The PDK used here is ASAP7 with modified .lib files: the timing, capacitance and power values were changed, while the .lef, .gds and wire RC files are unchanged. All results below are for the modified .lib, and differ from what the original PDK gives.

## src/rtl/wb_arb_pkg.sv

```systemverilog
// Shared types and bus widths for the Wishbone round-robin arbiter.
package wb_arb_pkg;

    localparam int WB_AW = 32;
    localparam int WB_DW = 32;

    typedef enum logic {
        IDLE = 1'b0,
        BUSY = 1'b1
    } state_t;

endpackage

```

## src/rtl/rr_pick.sv

```systemverilog
// Round-robin picker: first requester strictly after 'last', wrapping N-1 -> 0.
// 'last' itself is searched at the end, so it has the lowest priority.
module rr_pick #(
    parameter int N = 4
) (
    input  logic [N-1:0]         req,
    input  logic [$clog2(N)-1:0] last,
    output logic [N-1:0]         gnt,
    output logic [$clog2(N)-1:0] idx,
    output logic                 valid
);

    localparam int IW = $clog2(N);

    // Scan offsets 1..N from last; the sum is below 2N, so one subtraction wraps it.
    always_comb begin
        logic [IW:0] pos;
        gnt   = '0;
        idx   = '0;
        valid = 1'b0;
        pos   = '0;
        for (int k = 1; k <= N; k++) begin
            pos = {1'b0, last} + (IW+1)'(k);
            if (pos >= (IW+1)'(N)) begin
                pos = pos - (IW+1)'(N);
            end
            if (!valid && req[pos[IW-1:0]]) begin
                gnt[pos[IW-1:0]] = 1'b1;
                idx              = pos[IW-1:0];
                valid            = 1'b1;
            end
        end
    end

endmodule

```

## src/rtl/wb_rr_arbiter.sv

```systemverilog
// Round-robin Wishbone arbiter: NUM_MASTERS masters share one slave.
// Ownership lasts for a whole CYC; a watchdog ends stalled strobes with ERR.
module wb_rr_arbiter
    import wb_arb_pkg::*;
#(
    parameter int NUM_MASTERS = 4,
    parameter int TIMEOUT     = 16
) (
    input  logic                          CLK_I,
    input  logic                          RST_I,
    input  logic [NUM_MASTERS-1:0]        m_cyc_i,
    input  logic [NUM_MASTERS-1:0]        m_stb_i,
    input  logic [NUM_MASTERS-1:0]        m_we_i,
    input  logic [NUM_MASTERS-1:0]        m_sel_i,
    input  logic [NUM_MASTERS*WB_AW-1:0]  m_adr_i,
    input  logic [NUM_MASTERS*WB_DW-1:0]  m_dat_i,
    output logic [WB_DW-1:0]              m_dat_o,
    output logic [NUM_MASTERS-1:0]        m_ack_o,
    output logic [NUM_MASTERS-1:0]        m_err_o,
    output logic [NUM_MASTERS-1:0]        gnt_o,
    output logic                          s_cyc_o,
    output logic                          s_stb_o,
    output logic                          s_we_o,
    output logic                          s_sel_o,
    output logic [WB_AW-1:0]              s_adr_o,
    output logic [WB_DW-1:0]              s_dat_o,
    input  logic [WB_DW-1:0]              s_dat_i,
    input  logic                          s_ack_i
);

    localparam int IW = $clog2(NUM_MASTERS);
    localparam int WW = $clog2(TIMEOUT + 1);

    state_t          state;
    logic [IW-1:0]   last;
    logic [IW-1:0]   own;
    logic [WW-1:0]   wdog;

    logic [NUM_MASTERS-1:0] pick_oh;
    logic [IW-1:0]          pick_idx;
    logic                   pick_vld;

    logic [WB_AW-1:0] adr_arr [NUM_MASTERS];
    logic [WB_DW-1:0] dat_arr [NUM_MASTERS];

    logic busy;
    logic own_cyc;
    logic own_stb;
    logic expired;

    for (genvar k = 0; k < NUM_MASTERS; k++) begin : g_split
        assign adr_arr[k] = m_adr_i[k*WB_AW +: WB_AW];
        assign dat_arr[k] = m_dat_i[k*WB_DW +: WB_DW];
    end

    rr_pick #(.N(NUM_MASTERS)) u_pick (
        .req   (m_cyc_i),
        .last  (last),
        .gnt   (pick_oh),
        .idx   (pick_idx),
        .valid (pick_vld)
    );

    assign busy    = (state == BUSY);
    assign own_cyc = m_cyc_i[own];
    assign own_stb = m_stb_i[own];
    // An ACK arriving in the expiry cycle still completes the transfer normally.
    assign expired = busy && (wdog == WW'(TIMEOUT)) && !s_ack_i;

    // Grant FSM, round-robin pointer and stall watchdog.
    always_ff @(posedge CLK_I or posedge RST_I) begin
        if (RST_I) begin
            state <= IDLE;
            gnt_o <= '0;
            last  <= IW'(NUM_MASTERS - 1);
            own   <= '0;
            wdog  <= '0;
        end else begin
            case (state)
                IDLE: begin
                    wdog <= '0;
                    if (pick_vld) begin
                        gnt_o <= pick_oh;
                        own   <= pick_idx;
                        state <= BUSY;
                    end
                end
                BUSY: begin
                    if (!own_cyc || expired) begin
                        // Owner drops to lowest priority; the dead cycle in IDLE re-arbitrates.
                        state <= IDLE;
                        gnt_o <= '0;
                        last  <= own;
                        wdog  <= '0;
                    end else if (own_stb && !s_ack_i) begin
                        wdog <= wdog + 1'b1;
                    end else begin
                        wdog <= '0;
                    end
                end
                default: begin
                    state <= IDLE;
                    gnt_o <= '0;
                    wdog  <= '0;
                end
            endcase
        end
    end

    // Route the owner to the slave and the slave response back to the owner only.
    always_comb begin
        s_cyc_o = 1'b0;
        s_stb_o = 1'b0;
        s_we_o  = 1'b0;
        s_sel_o = 1'b0;
        s_adr_o = '0;
        s_dat_o = '0;
        m_ack_o = '0;
        m_err_o = '0;
        if (busy && !RST_I) begin
            s_cyc_o      = own_cyc && !expired;
            s_stb_o      = own_stb && !expired;
            s_we_o       = m_we_i[own];
            s_sel_o      = m_sel_i[own];
            s_adr_o      = adr_arr[own];
            s_dat_o      = dat_arr[own];
            m_ack_o[own] = s_ack_i;
            m_err_o[own] = expired;
        end
    end

    assign m_dat_o = s_dat_i;

endmodule

```

## config.mk

```make
export PLATFORM = asap7
export DESIGN_NAME = wb_rr_arbiter
export DESIGN_NICKNAME = d
export VERILOG_FILES = /design/src/rtl/wb_arb_pkg.sv /design/src/rtl/rr_pick.sv /design/src/rtl/wb_rr_arbiter.sv
export SDC_FILE = /design/constraint.sdc
export NUM_CORES = 1
export LEC_CHECK = 0
export BUFFER_PORTS_ARGS = -buffer_cell BUFx2_ASAP7_75t_R
export CORE_ASPECT_RATIO = 0.5
export CORE_MARGIN = 1
export CORE_UTILIZATION = 38
export CORNER = TC
export CTS_CLUSTER_SIZE = 24
export DETAILED_ROUTE_END_ITERATION = 10
export MAX_ROUTING_LAYER = M5
export PLACE_DENSITY = 0.87
export SLEW_MARGIN = 10
export SYNTH_ARGS = -nofsm -noshare
export SYNTH_HDL_FRONTEND = slang
export SYNTH_HIERARCHICAL = 1
export SYNTH_MINIMUM_KEEP_SIZE = 0
export SYNTH_SLANG_ARGS = --single-unit
export TC_NLDM_LIB_FILES = /design/modified/asap7sc7p5t_AO_RVT_TT_nldm_211120.lib /design/modified/asap7sc7p5t_INVBUF_RVT_TT_nldm_220122.lib /design/modified/asap7sc7p5t_OA_RVT_TT_nldm_211120.lib /design/modified/asap7sc7p5t_SIMPLE_RVT_TT_nldm_211120.lib /design/modified/asap7sc7p5t_SEQ_RVT_TT_nldm_220123.lib
```

## constraint.sdc

```tcl
# times in ps, capacitances in fF
create_clock -name CLK_I -period 260 [get_ports CLK_I]
set_input_delay 13 -clock CLK_I [delete_from_list [all_inputs] [get_ports CLK_I]]
set_output_delay 13 -clock CLK_I [all_outputs]
set_load 0.5 [all_outputs]
```

## asap7_excerpts/config.mk

```make
# From asap7/config.mk (excerpt)
# The design's config.mk overrides what is set with ?=.
export DONT_USE_CELLS          = *x1p*_ASAP7* *xp*_ASAP7*
export DONT_USE_CELLS          += SDF* ICG*
export IO_PLACER_H             ?= M4
export IO_PLACER_V             ?= M5
export PLACE_DENSITY ?= 0.60
export MIN_ROUTING_LAYER       ?= M2
export MIN_CLK_ROUTING_LAYER   ?= M4
export MAX_ROUTING_LAYER       ?= M7
```

## asap7_excerpts/tech.lef

```lef
# From asap7/lef/asap7_tech_1x_201209.lef (excerpt)
LAYER M2
  TYPE ROUTING ;
  DIRECTION HORIZONTAL ;
  WIDTH 0.018 ;
  PITCH 0.045 0.036 ;
END M2
LAYER M3
  TYPE ROUTING ;
  DIRECTION VERTICAL ;
  PITCH 0.036 ;
  WIDTH 0.018 ;
END M3
LAYER M4
  TYPE ROUTING ;
  DIRECTION HORIZONTAL ;
  PITCH 0.048 ;
  WIDTH 0.024 ;
END M4
LAYER M5
  TYPE ROUTING ;
  DIRECTION VERTICAL ;
  PITCH 0.048 ;
  WIDTH 0.024 ;
END M5
LAYER M6
  TYPE ROUTING ;
  DIRECTION HORIZONTAL ;
  PITCH 0.064 ;
  WIDTH 0.032 ;
END M6
LAYER M7
  TYPE ROUTING ;
  DIRECTION VERTICAL ;
  PITCH 0.064 ;
  WIDTH 0.032 ;
  TYPE ROUTING ;
  DIRECTION VERTICAL ;
END M7
# From asap7/lef/asap7sc7p5t_28_R_1x_220121a.lef (excerpt)
SITE asap7sc7p5t
  CLASS CORE ;
  SIZE 0.054 BY 0.270 ;
END asap7sc7p5t
```

## asap7_excerpts/setRC.tcl

```tcl
# From asap7/setRC.tcl (excerpt)
# kohm/um and fF/um, for estimates until the routed wires are extracted.
set_layer_rc -layer M2 -resistance 4.62311E-02 -capacitance 1.84542E-01
set_layer_rc -layer M3 -resistance 3.63251E-02 -capacitance 1.53955E-01
set_layer_rc -layer M4 -resistance 2.03083E-02 -capacitance 1.89434E-01
set_layer_rc -layer M5 -resistance 1.93005E-02 -capacitance 1.71593E-01
set_layer_rc -layer M6 -resistance 1.18619E-02 -capacitance 1.76146E-01
set_layer_rc -layer M7 -resistance 1.25311E-02 -capacitance 1.47030E-01
set_wire_rc -signal -resistance 3.23151E-02 -capacitance 1.73323E-01
set_wire_rc -clock -resistance 5.13971E-02 -capacitance 1.44549E-01
```

## asap7_excerpts/modified/cells.lib

```liberty
/* Modified .lib (not the original ASAP7 values) */
/* An excerpt, not the whole library; the values are the modified ones that the flow read. It holds,
   for a selection of cell families, the type with the most total area after synthesis of the first
   run. It also covers part of the worst setup path after synthesis of the first run. Some of that
   path's arcs have their delay table, with only the index points near the path's slews and loads.
   The other tables are samples, cut to their first index points. All files have the units and
   conditions of the first. Other cells, attributes and tables are omitted. */
/* /design/modified/asap7sc7p5t_AO_RVT_TT_nldm_211120.lib (modified) */
library (asap7sc7p5t_AO_RVT_TT_nldm_211120) {
  delay_model : table_lookup;
  capacitive_load_unit (1,ff);
  leakage_power_unit : "1pW";
  time_unit : "1ps";
  voltage_unit : "1V";
  nom_voltage : 0.7;
  lu_table_template (delay_template_7x7_x1) {
    variable_1 : input_net_transition;
    variable_2 : total_output_net_capacitance;
  }
  power_lut_template (power_template_7x7_x1) {
    variable_1 : input_transition_time;
    variable_2 : total_output_net_capacitance;
  }
  cell (AO211x2_ASAP7_75t_R) {
    area : 0.23328;
    pin (Y) {
      direction : output;
      function : "(A1 * A2) + (B) + (C)";
      max_capacitance : 92.16;
      timing () {
        related_pin : "A1";
        timing_sense : positive_unate;
        timing_type : combinational;
        cell_rise (delay_template_7x7_x1) {
          index_1 ("20, 40");
          index_2 ("1.44, 2.88, 5.76");
          values ( \
            "39.453, 44.3334, 52.6183", \
            "47.534, 52.3728, 60.6666" \
          );
        }
      }
    }
    pin (A1) {
      direction : input;
      capacitance : 0.913699;
    }
    pin (A2) {
      direction : input;
      capacitance : 0.860914;
    }
    pin (B) {
      direction : input;
      capacitance : 0.828335;
    }
    pin (C) {
      direction : input;
      capacitance : 0.868468;
    }
  }
  cell (AO21x1_ASAP7_75t_R) {
    area : 0.08748;
    leakage_power () {
      value : 84.9331;
    }
    pin (Y) {
      direction : output;
      function : "(A1 * A2) + (B)";
      max_capacitance : 46.08;
      internal_power () {
        related_pin : "B";
        when : "(!A1 * !A2)";
        rise_power (power_template_7x7_x1) {
          index_1 ("5, 10");
          index_2 ("0.72, 1.44");
          values ( \
            "0.0727718, 0.0756907", \
            "0.0697766, 0.0725306" \
          );
        }
      }
    }
    pin (A1) {
      direction : input;
      capacitance : 0.561585;
    }
    pin (A2) {
      direction : input;
      capacitance : 0.57572;
    }
    pin (B) {
      direction : input;
      capacitance : 0.576444;
    }
  }
}
/* /design/modified/asap7sc7p5t_INVBUF_RVT_TT_nldm_220122.lib (modified) */
library (asap7sc7p5t_INVBUF_RVT_TT_nldm_211120) {
  lu_table_template (delay_template_7x7_x1) {
    variable_1 : input_net_transition;
    variable_2 : total_output_net_capacitance;
  }
  power_lut_template (power_template_7x7_x1) {
    variable_1 : input_transition_time;
    variable_2 : total_output_net_capacitance;
  }
  cell (BUFx2_ASAP7_75t_R) {
    area : 0.0729;
    leakage_power () {
      value : 173.261;
    }
    pin (Y) {
      direction : output;
      function : "A";
      max_capacitance : 92.16;
      internal_power () {
        related_pin : "A";
        rise_power (power_template_7x7_x1) {
          index_1 ("5, 10");
          index_2 ("1.44, 2.88, 5.76");
          values ( \
            "0.189434, 0.198493, 0.206674", \
            "0.185461, 0.193768, 0.203032" \
          );
        }
      }
    }
    pin (A) {
      direction : input;
      capacitance : 0.534279;
    }
  }
  cell (BUFx3_ASAP7_75t_R) {
    area : 0.08748;
    pin (Y) {
      direction : output;
      function : "A";
      max_capacitance : 92.16;
      timing () {
        related_pin : "A";
        timing_sense : positive_unate;
        timing_type : combinational;
        cell_rise (delay_template_7x7_x1) {
          index_1 ("10, 20");
          index_2 ("1.44, 2.88, 5.76");
          values ( \
            "20.3585, 23.2087, 28.2289", \
            "24.2752, 27.097, 32.0836" \
          );
        }
      }
    }
    pin (A) {
      direction : input;
      capacitance : 0.62959;
    }
  }
  cell (INVx1_ASAP7_75t_R) {
    area : 0.04374;
    leakage_power () {
      value : 56.2747;
    }
    pin (Y) {
      direction : output;
      function : "!A";
      max_capacitance : 46.08;
    }
    pin (A) {
      direction : input;
      capacitance : 0.477345;
    }
  }
  cell (INVx2_ASAP7_75t_R) {
    area : 0.05832;
    pin (Y) {
      direction : output;
      function : "!A";
      max_capacitance : 92.16;
      timing () {
        related_pin : "A";
        timing_sense : negative_unate;
        timing_type : combinational;
        cell_rise (delay_template_7x7_x1) {
          index_1 ("40, 80, 160");
          index_2 ("1.44, 2.88");
          values ( \
            "15.315, 20.686", \
            "20.6256, 28.0599", \
            "27.8375, 38.095" \
          );
        }
      }
    }
    pin (A) {
      direction : input;
      capacitance : 0.918464;
    }
  }
}
/* /design/modified/asap7sc7p5t_OA_RVT_TT_nldm_211120.lib (modified) */
library (asap7sc7p5t_OA_RVT_TT_nldm_211120) {
  lu_table_template (delay_template_7x7_x1) {
    variable_1 : input_net_transition;
    variable_2 : total_output_net_capacitance;
  }
  cell (OA211x2_ASAP7_75t_R) {
    area : 0.11664;
    leakage_power () {
      value : 106.159;
    }
    pin (Y) {
      direction : output;
      function : "(A1 * B * C) + (A2 * B * C)";
      max_capacitance : 92.16;
      timing () {
        related_pin : "A1";
        timing_sense : positive_unate;
        timing_type : combinational;
        cell_rise (delay_template_7x7_x1) {
          index_1 ("5, 10");
          index_2 ("1.44, 2.88");
          values ( \
            "26.8307, 31.1006", \
            "28.2677, 32.5431" \
          );
        }
      }
    }
    pin (A1) {
      direction : input;
      capacitance : 0.390474;
    }
    pin (A2) {
      direction : input;
      capacitance : 0.413526;
    }
    pin (B) {
      direction : input;
      capacitance : 0.31505;
    }
    pin (C) {
      direction : input;
      capacitance : 0.323563;
    }
  }
}
/* /design/modified/asap7sc7p5t_SIMPLE_RVT_TT_nldm_211120.lib (modified) */
library (asap7sc7p5t_SIMPLE_RVT_TT_nldm_211120) {
  lu_table_template (delay_template_7x7_x1) {
    variable_1 : input_net_transition;
    variable_2 : total_output_net_capacitance;
  }
  power_lut_template (power_template_7x7_x1) {
    variable_1 : input_transition_time;
    variable_2 : total_output_net_capacitance;
  }
  cell (AND2x2_ASAP7_75t_R) {
    area : 0.08748;
    leakage_power () {
      value : 154.28;
    }
    pin (Y) {
      direction : output;
      function : "(A * B)";
      max_capacitance : 92.16;
      internal_power () {
        related_pin : "B";
        rise_power (power_template_7x7_x1) {
          index_1 ("5, 10, 20");
          index_2 ("1.44, 2.88, 5.76");
          values ( \
            "0.112062, 0.117135, 0.12233", \
            "0.109898, 0.114915, 0.120229", \
            "0.105999, 0.108911, 0.113545" \
          );
        }
      }
    }
    pin (A) {
      direction : input;
      capacitance : 0.343161;
    }
    pin (B) {
      direction : input;
      capacitance : 0.373689;
    }
  }
  cell (AND4x1_ASAP7_75t_R) {
    area : 0.10206;
    pin (Y) {
      direction : output;
      function : "(A * B * C * D)";
      max_capacitance : 46.08;
      timing () {
        related_pin : "D";
        timing_sense : positive_unate;
        timing_type : combinational;
        cell_rise (delay_template_7x7_x1) {
          index_1 ("10, 20");
          index_2 ("1.44, 2.88");
          values ( \
            "35.0035, 42.0543", \
            "36.5707, 43.6167" \
          );
        }
      }
    }
    pin (A) {
      direction : input;
      capacitance : 0.42218;
    }
    pin (B) {
      direction : input;
      capacitance : 0.39229;
    }
    pin (C) {
      direction : input;
      capacitance : 0.390006;
    }
    pin (D) {
      direction : input;
      capacitance : 0.403123;
    }
  }
  cell (NAND2x1_ASAP7_75t_R) {
    area : 0.08748;
    leakage_power () {
      value : 106.746;
    }
    pin (Y) {
      direction : output;
      function : "(!A) + (!B)";
      max_capacitance : 46.08;
      timing () {
        related_pin : "A";
        timing_sense : negative_unate;
        timing_type : combinational;
        cell_rise (delay_template_7x7_x1) {
          index_1 ("5, 10, 20");
          index_2 ("0.72, 1.44");
          values ( \
            "13.4902, 17.3437", \
            "15.7203, 19.7002", \
            "20.4759, 24.3809" \
          );
        }
      }
    }
    pin (A) {
      direction : input;
      capacitance : 0.673324;
    }
    pin (B) {
      direction : input;
      capacitance : 0.673425;
    }
  }
  cell (NOR2x1_ASAP7_75t_R) {
    area : 0.08748;
    leakage_power () {
      value : 65.6502;
    }
    pin (Y) {
      direction : output;
      function : "(!A * !B)";
      max_capacitance : 46.08;
      timing () {
        related_pin : "A";
        timing_sense : negative_unate;
        timing_type : combinational;
        cell_rise (delay_template_7x7_x1) {
          index_1 ("5, 10, 20");
          index_2 ("0.72, 1.44, 2.88");
          values ( \
            "13.1995, 17.1897, 25.0504", \
            "15.338, 19.3596, 27.2612", \
            "18.7332, 23.2083, 31.1523" \
          );
        }
      }
    }
    pin (A) {
      direction : input;
      capacitance : 1.04141;
    }
    pin (B) {
      direction : input;
      capacitance : 1.05787;
    }
  }
  cell (OR2x2_ASAP7_75t_R) {
    area : 0.08748;
    leakage_power () {
      value : 105.13;
    }
    pin (Y) {
      direction : output;
      function : "(A) + (B)";
      max_capacitance : 92.16;
      timing () {
        related_pin : "A";
        timing_sense : positive_unate;
        timing_type : combinational;
        cell_rise (delay_template_7x7_x1) {
          index_1 ("5, 10");
          index_2 ("1.44, 2.88, 5.76");
          values ( \
            "23.3626, 27.6226, 35.2433", \
            "25.5903, 29.8704, 37.4945" \
          );
        }
      }
    }
    pin (A) {
      direction : input;
      capacitance : 0.476314;
    }
    pin (B) {
      direction : input;
      capacitance : 0.489518;
    }
  }
  cell (TIEHIx1_ASAP7_75t_R) {
    area : 0.04374;
    leakage_power () {
      value : 1.21003;
    }
    pin (H) {
      direction : output;
      function : "1";
    }
  }
  cell (XOR2x2_ASAP7_75t_R) {
    area : 0.16038;
    leakage_power () {
      value : 215.365;
    }
    pin (Y) {
      direction : output;
      function : "(A * !B) + (!A * B)";
      max_capacitance : 92.16;
      timing () {
        related_pin : "A";
        timing_sense : positive_unate;
        timing_type : combinational;
        when : "!B";
        cell_rise (delay_template_7x7_x1) {
          index_1 ("5, 10");
          index_2 ("1.44, 2.88, 5.76");
          values ( \
            "33.1482, 38.7699, 48.4047", \
            "34.884, 40.502, 50.1366" \
          );
        }
      }
    }
    pin (A) {
      direction : input;
      capacitance : 0.672211;
    }
    pin (B) {
      direction : input;
      capacitance : 0.709583;
    }
  }
}
/* /design/modified/asap7sc7p5t_SEQ_RVT_TT_nldm_220123.lib (modified) */
library (asap7sc7p5t_SEQ_RVT_TT_nldm_220123) {
  lu_table_template (delay_template_7x7) {
    variable_1 : input_net_transition;
    variable_2 : total_output_net_capacitance;
  }
  cell (DFFASRHQNx1_ASAP7_75t_R) {
    area : 0.37908;
    leakage_power () {
      value : 363.579;
    }
    pin (QN) {
      direction : output;
      function : "IQN";
      max_capacitance : 46.08;
      timing () {
        related_pin : "CLK";
        timing_sense : non_unate;
        timing_type : rising_edge;
        cell_fall (delay_template_7x7) {
          index_1 ("5, 10");
          index_2 ("1.44, 2.88, 5.76");
          values ( \
            "56.9703, 65.8718, 79.0324", \
            "58.6607, 67.5665, 80.727" \
          );
        }
      }
    }
    pin (CLK) {
      direction : input;
      capacitance : 0.402722;
    }
    pin (D) {
      direction : input;
      capacitance : 0.488661;
    }
    pin (RESETN) {
      direction : input;
      capacitance : 0.643617;
    }
    pin (SETN) {
      direction : input;
      capacitance : 0.939122;
    }
    ff (IQN,IQNN) {
      clear : "!SETN";
      clocked_on : "CLK";
      next_state : "!D";
      preset : "!RESETN";
    }
  }
}
```

The following results are with the modified .lib, not the original.
# Cells and area after synthesis of the first run, for the excerpt's cell types
[synth_cell_usage]
columns = ["lib_cell", "n", "total_area_um2"]
rows = [
  ["AND2x2", 140, 12.247],
  ["AO21x1", 137, 11.985],
  ["BUFx2", 149, 10.862],
  ["OA211x2", 67, 7.815],
  ["OR2x2", 72, 6.299],
  ["DFFASRHQNx1", 14, 5.307],
  ["BUFx3", 14, 1.225],
  ["NAND2x1", 12, 1.050],
  ["AO211x2", 4, 0.933],
  ["AND4x1", 8, 0.816],
  ["INVx1", 17, 0.744],
  ["NOR2x1", 4, 0.350],
  ["XOR2x2", 2, 0.321],
  ["INVx2", 1, 0.058],
  ["TIEHIx1", 1, 0.044],
  ["other types (18)", 43, 5.278],
  ["all cells", 685, 65.333],
]

# Slew, load and delay along the worst setup path after synthesis of the first run
# OpenSTA, ideal clock, no wires.
[synth_launch]
path_kind = "reg2reg"
launch_clock_arrival_ps = 0.0
[synth_arcs]
columns = ["lib_cell", "arc", "edges", "input_slew_ps", "fanout", "load_fF", "arc_delay_ps"]
rows = [
  ["DFFASRHQNx1", "CLK -> QN", "rise -> fall", 0.0, 8, 4.75, 72.7],
  ["INVx2", "A -> Y", "fall -> rise", 49.0, 4, 2.80, 22.0],
  ["BUFx2", "A -> Y", "rise -> rise", 25.3, 10, 6.15, 40.2],
  ["AO211x2", "A1 -> Y", "rise -> rise", 36.6, 2, 0.81, 44.0],
  ["AND4x1", "D -> Y", "rise -> rise", 13.5, 5, 1.96, 38.1],
  ["AND4x1", "B -> Y", "rise -> rise", 25.6, 1, 0.63, 32.3],
  ["BUFx3", "A -> Y", "rise -> rise", 14.2, 1, 0.49, 20.1],
]
[synth_capture]
t_arrival_ps = 269.5
required_time_ps = 241.8
setup_slack_ps = -27.8

The following results are with the modified .lib, not the original.
==> results of run 1 <==
-- worst max-delay path by stage --
stage | start | endpoint | slack (ps) | depth (start not counted)
6_report | own[1]$_DFFE_PP0P_ | s_dat_o[6] | -92 | 7
5_1_grt | own[1]$_DFFE_PP0P_ | s_cyc_o | -99 | 7
4_1_cts | own[1]$_DFFE_PP0P_ | s_dat_o[6] | -88 | 7
3_5_place_dp | own[1]$_DFFE_PP0P_ | s_dat_o[17] | -43 | 6
3_3_place_gp | own[1]$_DFFE_PP0P_ | s_dat_o[21] | -41 | 6
2_1_floorplan | own[1]$_DFFE_PP0P_ | s_adr_o[10] | -21 | 7
-- layer usage --
metal	global-route usage [%]	part of all wire (%)
M2	23.6	30
M3	21.1	40
M4	4.07	14
M5	9.39	16
M6	-	0
M7	-	0
-- final cells by class --
| class | instances | area [sq um] |
|---|---|---|
| Fill cell | 860 | 82.8 |
| Tap cell | 68 | 1.98 |
| Inverter | 19 | 0.933 |
| Tie cell | 14 | 0.612 |
| Timing Repair Buffer | 386 | 31.0 |
| Clock buffer | 4 | 0.481 |
| Multi-Input combinational cell | 483 | 46.4 |
| Sequential cell | 14 | 5.31 |
-- worst max-delay path: cells and delay by family, from the launching register on --
kind | cells | cell delay (ps)
buf+inv | 3 | 91
compound gates | 2 | 69
flops | 1 | 60
simple gates | 2 | 57
-- sequential cells by signal (all words and copies together), names as in the netlist --
name,flops
wdog,5
gnt_o,4
last,2
own,2
busy,1
-- cells in the final DEF (no fill, tap or decap), types with 3 or more instances in the layout --
master and n:
AND2x2 138, AO21x1 137, DFFASRHQNx1 14, AO211x2 4, TIEHIx1 14, OR2x2 72, BUFx3 19, NAND2x1 12
INVx1 15, OA211x2 67, AND4x1 6, BUFx4 3, BUFx6f 7, BUFx2 350, OA21x2 5, AO221x1 4
BUFx12f 6, AND3x1 11
-- where the power goes --
| part | internal [mW] | switching [mW] |
|---|---|---|
| Clock | 0.0364 | 0.0187 |
| Combinational | 0.807 | 0.639 |
| Sequential | 0.0496 | 0.0133 |
-- through the flow --
step / std cells / worst slack [ps] / area (sq um)
after floorplan: 698 / -21.1 / 66.1
after global placement: 971 / -40.8 / 83.3
after detailed placement: 971 / -42.8 / 83.3
after CTS: 983 / -88.1 / 85.7
after global routing: 988 / -99.1 / 86.7
final: 988 / -91.7 / 86.7
-- cell families (layout without fill, tap and decap cells) --
logic type	count (synthesis)	in the layout	synth area share, %
AO/OA/AOI/OAI	229	229	36.1
other	1	14	0.0669
buffers and inverters	187	409	21.1
XOR/XNOR	2	2	0.491
flip-flops	14	14	8.12
AND/OR/NAND/NOR	252	252	34.1
-- what timing repair did --
item | 4_1_cts | 5_1_grt
setup buffers | 4 | 1
endpoints found under the setup margin | 90 | 88
endpoints found under the hold margin | 12 | 0
gates cloned | 3 | 4
hold buffers | 1 | 0
gates resized for setup | 14 | 17
pin swaps | 1 | 9
==> run_results.csv, run 1 <==
group,metric,value,unit
worst_setup_path,path_cells,"BUFx6f, BUFx24, AND2x2, AO21x1, OR2x2, OA211x2, BUFx2",
synth,synth_most_common_cell,"BUFx2",
synth,synth_flop_cell,"DFFASRHQNx1",
route,post_drt_wl_per_cell,2.46,um
worst_setup_path,critPathKind,"register to output port",
synth,syn-instance-count,685,
route,postRouteAntennaNets,0,
run_status,status,"finished, violations left",
worst_setup_path,required,247,ps
timing,tightest_slew,113,ps
pwr,irDropWorstVdd,9.84,mV
synth,synth_area_leaders,"AND2x2 (19%), AO21x1 (18%), BUFx2 (17%)",
worst_setup_path,r2r_end,"wdog[2]$_DFF_PP0_",
hold_path,hp-start,"s_ack_i",
route,m4_length,328,um
layout,final_util,51.2,%
synth,avgSynthCellArea,0.0954,sq um
clock_tree,cts_tree,"done",
placement,port_buffers,354,
route,dr_wl_m3,980,um
floorplanning,initial_core_util,38.5,%
timing,relSlewSlack,64.7,%
synth,seq_area_frac_synth,8.12,%
worst_setup_path,slowest_stage,"DFFASRHQNx1",
clock_tree,clkLatencyLatePin,58,ps
timing,final.setup_skew,2.25,ps
synth,async_flop_share,100,%
run_status,violations,"negative setup slack",
synth,ys_ff_latch,14,
hold_path,hold_path_class,"primary input to register",
global_route,first_global_vias,7090,
timing,slew_violations,0,
timing,hold_violations,0,
route,detail_route.vias_per_cell,7.38,
floorplanning,die_x,20.5,um
placement,gp_congestion,0.748,
clock_tree,cts_buffer_depth,2,
global_route,grt_use_total,15.2,%
timing,min_period_over_period,135,%
layout,antenna_cells,0,
global_route,grt_pass1_wl,3510,um
worst_setup_path,critPathMaxFanout,36,
synth,synthTopCellsByCount,"BUFx2 (149), AND2x2 (140), AO21x1 (137), OR2x2 (72), OA211x2 (67)",
job,drv_cap,0,
placement,dp_hpwl,1850,um
timing,holdWs,7.41,ps
clock_tree,cts-root-buf,"BUFx4",
worst_setup_path,r2r_cells,7,
worst_setup_path,reg2reg_slack,-46,ps
synth,ys_types,33,
pwr,power_density,18000,mW/mm^2
layout,fin_nets,1228,
worst_setup_path,timing.rr.start,"own[1]$_DFFE_PP0P_",
route,drc,0,
clock_tree,cts_buffers,3,
floorplanning,die_h,11.3,um
route,drt-total-wl,2430,um
synth,yosysWarnings,33,
pwr,total_power,1.56,mW
clock_tree,htree_levels,1,
hold_path,min_to,"wdog[4]$_DFF_PP0_",
layout,area_delta_synth_final,32.7,%
timing,setup_ws,-91.7,ps
timing,setup_viol,88,
worst_setup_path,crit_path_end_kind,"output port",
clock_tree,path_clk_slew,20,ps
floorplanning,die_area,232,sq um
global_route,grt_max_degree,69,
worst_setup_path,worst_ep_arrival_time,339,ps
route,drt_iter0_drc,149,
hold_path,hold_depth,4,
route,first_pass_iters,4,
global_route,overflow,0,
synth,yosys.area.top_type_share,18.7,%
worst_setup_path,startpoint_type,"register",
pwr,leakage,84.2,nW
synth,syn_area,65.3,sq um
floorplanning,coreArea,170,sq um
route,vias,7296,
floorplanning,num_rows,34,
layout,drive_above_1_share,75.4,%
timing,rsz0062_at_grt,"true",
synth,synth_top_cell_by_area,"AND2x2",
route,wl_m2,734,um
floorplanning,ioPinCount,419,
clock_tree,clock-sinks,14,
timing,period_minus_slack,352,ps
worst_setup_path,cpPeakStageDelay,60,ps
timing,tns,-6487,ps
timing,max_freq,2.84,GHz
Power figures use the tool's default switching activity.
==> inputs of run 2 (changes only) <==
- CORE_UTILIZATION: 38 -> 46
- PLACE_DENSITY: 0.87 -> 0.95
- clock period: 260 -> 410 ps (I/O delays scaled with it)
The following results are with the modified .lib, not the original.
==> run_results.csv, run 2 (same netlist as run 1, synthesis figures left out) <==
group,metric,value,unit
route,post_drt_wl_per_cell,2.32,um
route,postRouteAntennaNets,0,
worst_setup_path,endpoint,"s_dat_o[19]",
layout,final_common_cell,"BUFx2",
run_status,status,"finished, final reports clean",
layout,area_delta_synth_final,26.1,%
clock_tree,cts_tree,"done",
floorplanning,ioPinCount,419,
clock_tree,path_clk_slew,20,ps
worst_setup_path,critPathLaunch,"own[1]$_DFFE_PP0P_",
worst_setup_path,startpoint_type,"register",
pwr,power_density,10500,mW/mm^2
layout,fillerInstances,738,
hold_path,hold_path_class,"primary input to asynchronous set/reset pin",
floorplanning,die_area,197,sq um
clock_tree,clock-sinks,14,
clock_tree,cts_buffers,3,
timing,slew_violations,0,
timing,tns,0,ps
layout,largest_reg_flops,5,
route,vias,7058,
worst_setup_path,critPathKind,"register to output port",
worst_setup_path,critPathMaxFanout,67,
layout,drive_above_1_share,74.3,%
placement,dp_cells,954,
layout,final_cell_count_no_fill,958,
layout,top_register,"wdog",
global_route,overflow,0,
timing,max_freq,2.50,GHz
layout,antenna_cells,0,
timing,min_period_over_period,97.6,%
pwr,irDropWorstVdd,5.85,mV
route,m4_length,283,um
worst_setup_path,worst_ep_arrival_time,380,ps
floorplanning,num_rows,30,
timing,relSlewSlack,55.6,%
timing,final.setup_skew,2.77,ps
timing,hold_violations,0,
floorplanning,coreArea,136,sq um
clock_tree,cts-root-buf,"BUFx4",
layout,final_cell_mix,"BUFx2 (355), AND2x2 (140), AO21x1 (137)",
route,detail_route.vias_per_cell,7.37,
timing,tightest_slew,142,ps
route,first_pass_iters,4,
route,dr_wl_m3,906,um
global_route,grt_pass1_wl,3360,um
route,drt-total-wl,2220,um
global_route,grt_max_degree,76,
job,drv_cap,0,
worst_setup_path,timing.rr.start,"own[1]$_DFFE_PP0P_",
global_route,first_global_vias,6765,
global_route,grt_use_total,17.0,%
worst_setup_path,r2r_end,"gnt_o[1]$_DFFE_PP0P_",
layout,fin_nets,1207,
route,drc,0,
clock_tree,htree_levels,1,
route,drt_iter0_drc,215,
floorplanning,initial_core_util,48.0,%
timing,rsz0062_at_grt,"false",
layout,reg.largest.list,"wdog: 5 flops, gnt_o: 4 flops",
timing,period_minus_slack,400,ps
worst_setup_path,reg2reg_slack,84,ps
floorplanning,die_x,18.9,um
floorplanning,die_h,10.4,um
timing,setup_viol,0,
worst_setup_path,required,390,ps
clock_tree,cts_buffer_depth,2,
clock_tree,clkLatencyLatePin,59,ps
pwr,leakage,76.1,nW
placement,port_buffers,354,
placement,dp_hpwl,1860,um
worst_setup_path,r2r_cells,5,
placement,gp_congestion,0.823,
worst_setup_path,crit_path_end_kind,"output port",
route,wl_m2,653,um
-- run 2: report_power, final --
part           total (mW)  internal, mW  switching [mW]
sequential         0.0446        0.0315          0.0131
combinational       0.795         0.429           0.366
clock              0.0257        0.0143          0.0113
total               0.866         0.475           0.390
-- run 2: repair_timing --
| item | 4_1_cts | 5_1_grt |
|---|---|---|
| setup buffers | 0 | 0 |
| hold buffers | 1 | 0 |
| gates resized for setup | 0 | 0 |
| hold endpoints to repair | 12 | 0 |
-- run 2: final cells by class --
cell class	count	area, sq um	area share (%)
tie cells	14	0.612	0.743
repair buffers	365	27.3	33.2
multi-input cells	483	46.2	56.0
clock buffers	3	0.306	0.372
well taps	60	1.75	2.12
flip-flops and latches	14	5.31	6.44
inverters	19	0.904	1.10
-- run 2: how the worst min path moves through the flow --
| stage | startpoint | endpoint | slack [ps] | cells past startpoint |
|---|---|---|---|---|
| after floorplan | RST_I | busy$_DFF_PP0_ | 27 | 1 |
| after global placement | s_dat_i[0] | m_dat_o[0] | 41 | 0 |
| after detailed placement | s_dat_i[0] | m_dat_o[0] | 41 | 0 |
| after CTS | s_ack_i | wdog[4]$_DFF_PP0_ | 14 | 4 |
| after global routing | RST_I | busy$_DFF_PP0_ | 17 | 3 |
| final | RST_I | busy$_DFF_PP0_ | 14 | 3 |
-- run 2: metal layers --
metal / up-vias / share of wire (%) / track usage (%)
M1: 2632 / - / -
M2: 3290 / 29 / 25.9
M3: 748 / 41 / 22.8
M4: 388 / 13 / 3.97
M5: 0 / 17 / 12.3
M6: 0 / 0 / -
M7: - / 0 / -
-- run 2: worst max-delay path, stage by stage, from the launching register on --
cell	delay, ps
DFFASRHQNx1	73
BUFx3	65
AND2x2	47
AO21x1	28
OR2x2	30
OA211x2	36
BUFx2	24
-- run 2: stage by stage --
stage	utilization [%]	hold slack (ps)	power (mW)	cell area, sq um	worst slack [ps]
detailed placement	60.3	41.0	0.830	82.0	83.1
global route	60.6	17.4	0.903	82.4	1.89
global placement	60.3	41.0	0.816	82.0	90.2
finish	60.6	14.3	0.866	82.4	9.90
CTS	60.6	14.3	0.858	82.4	18.2
floorplan	-	26.9	0.758	65.9	116
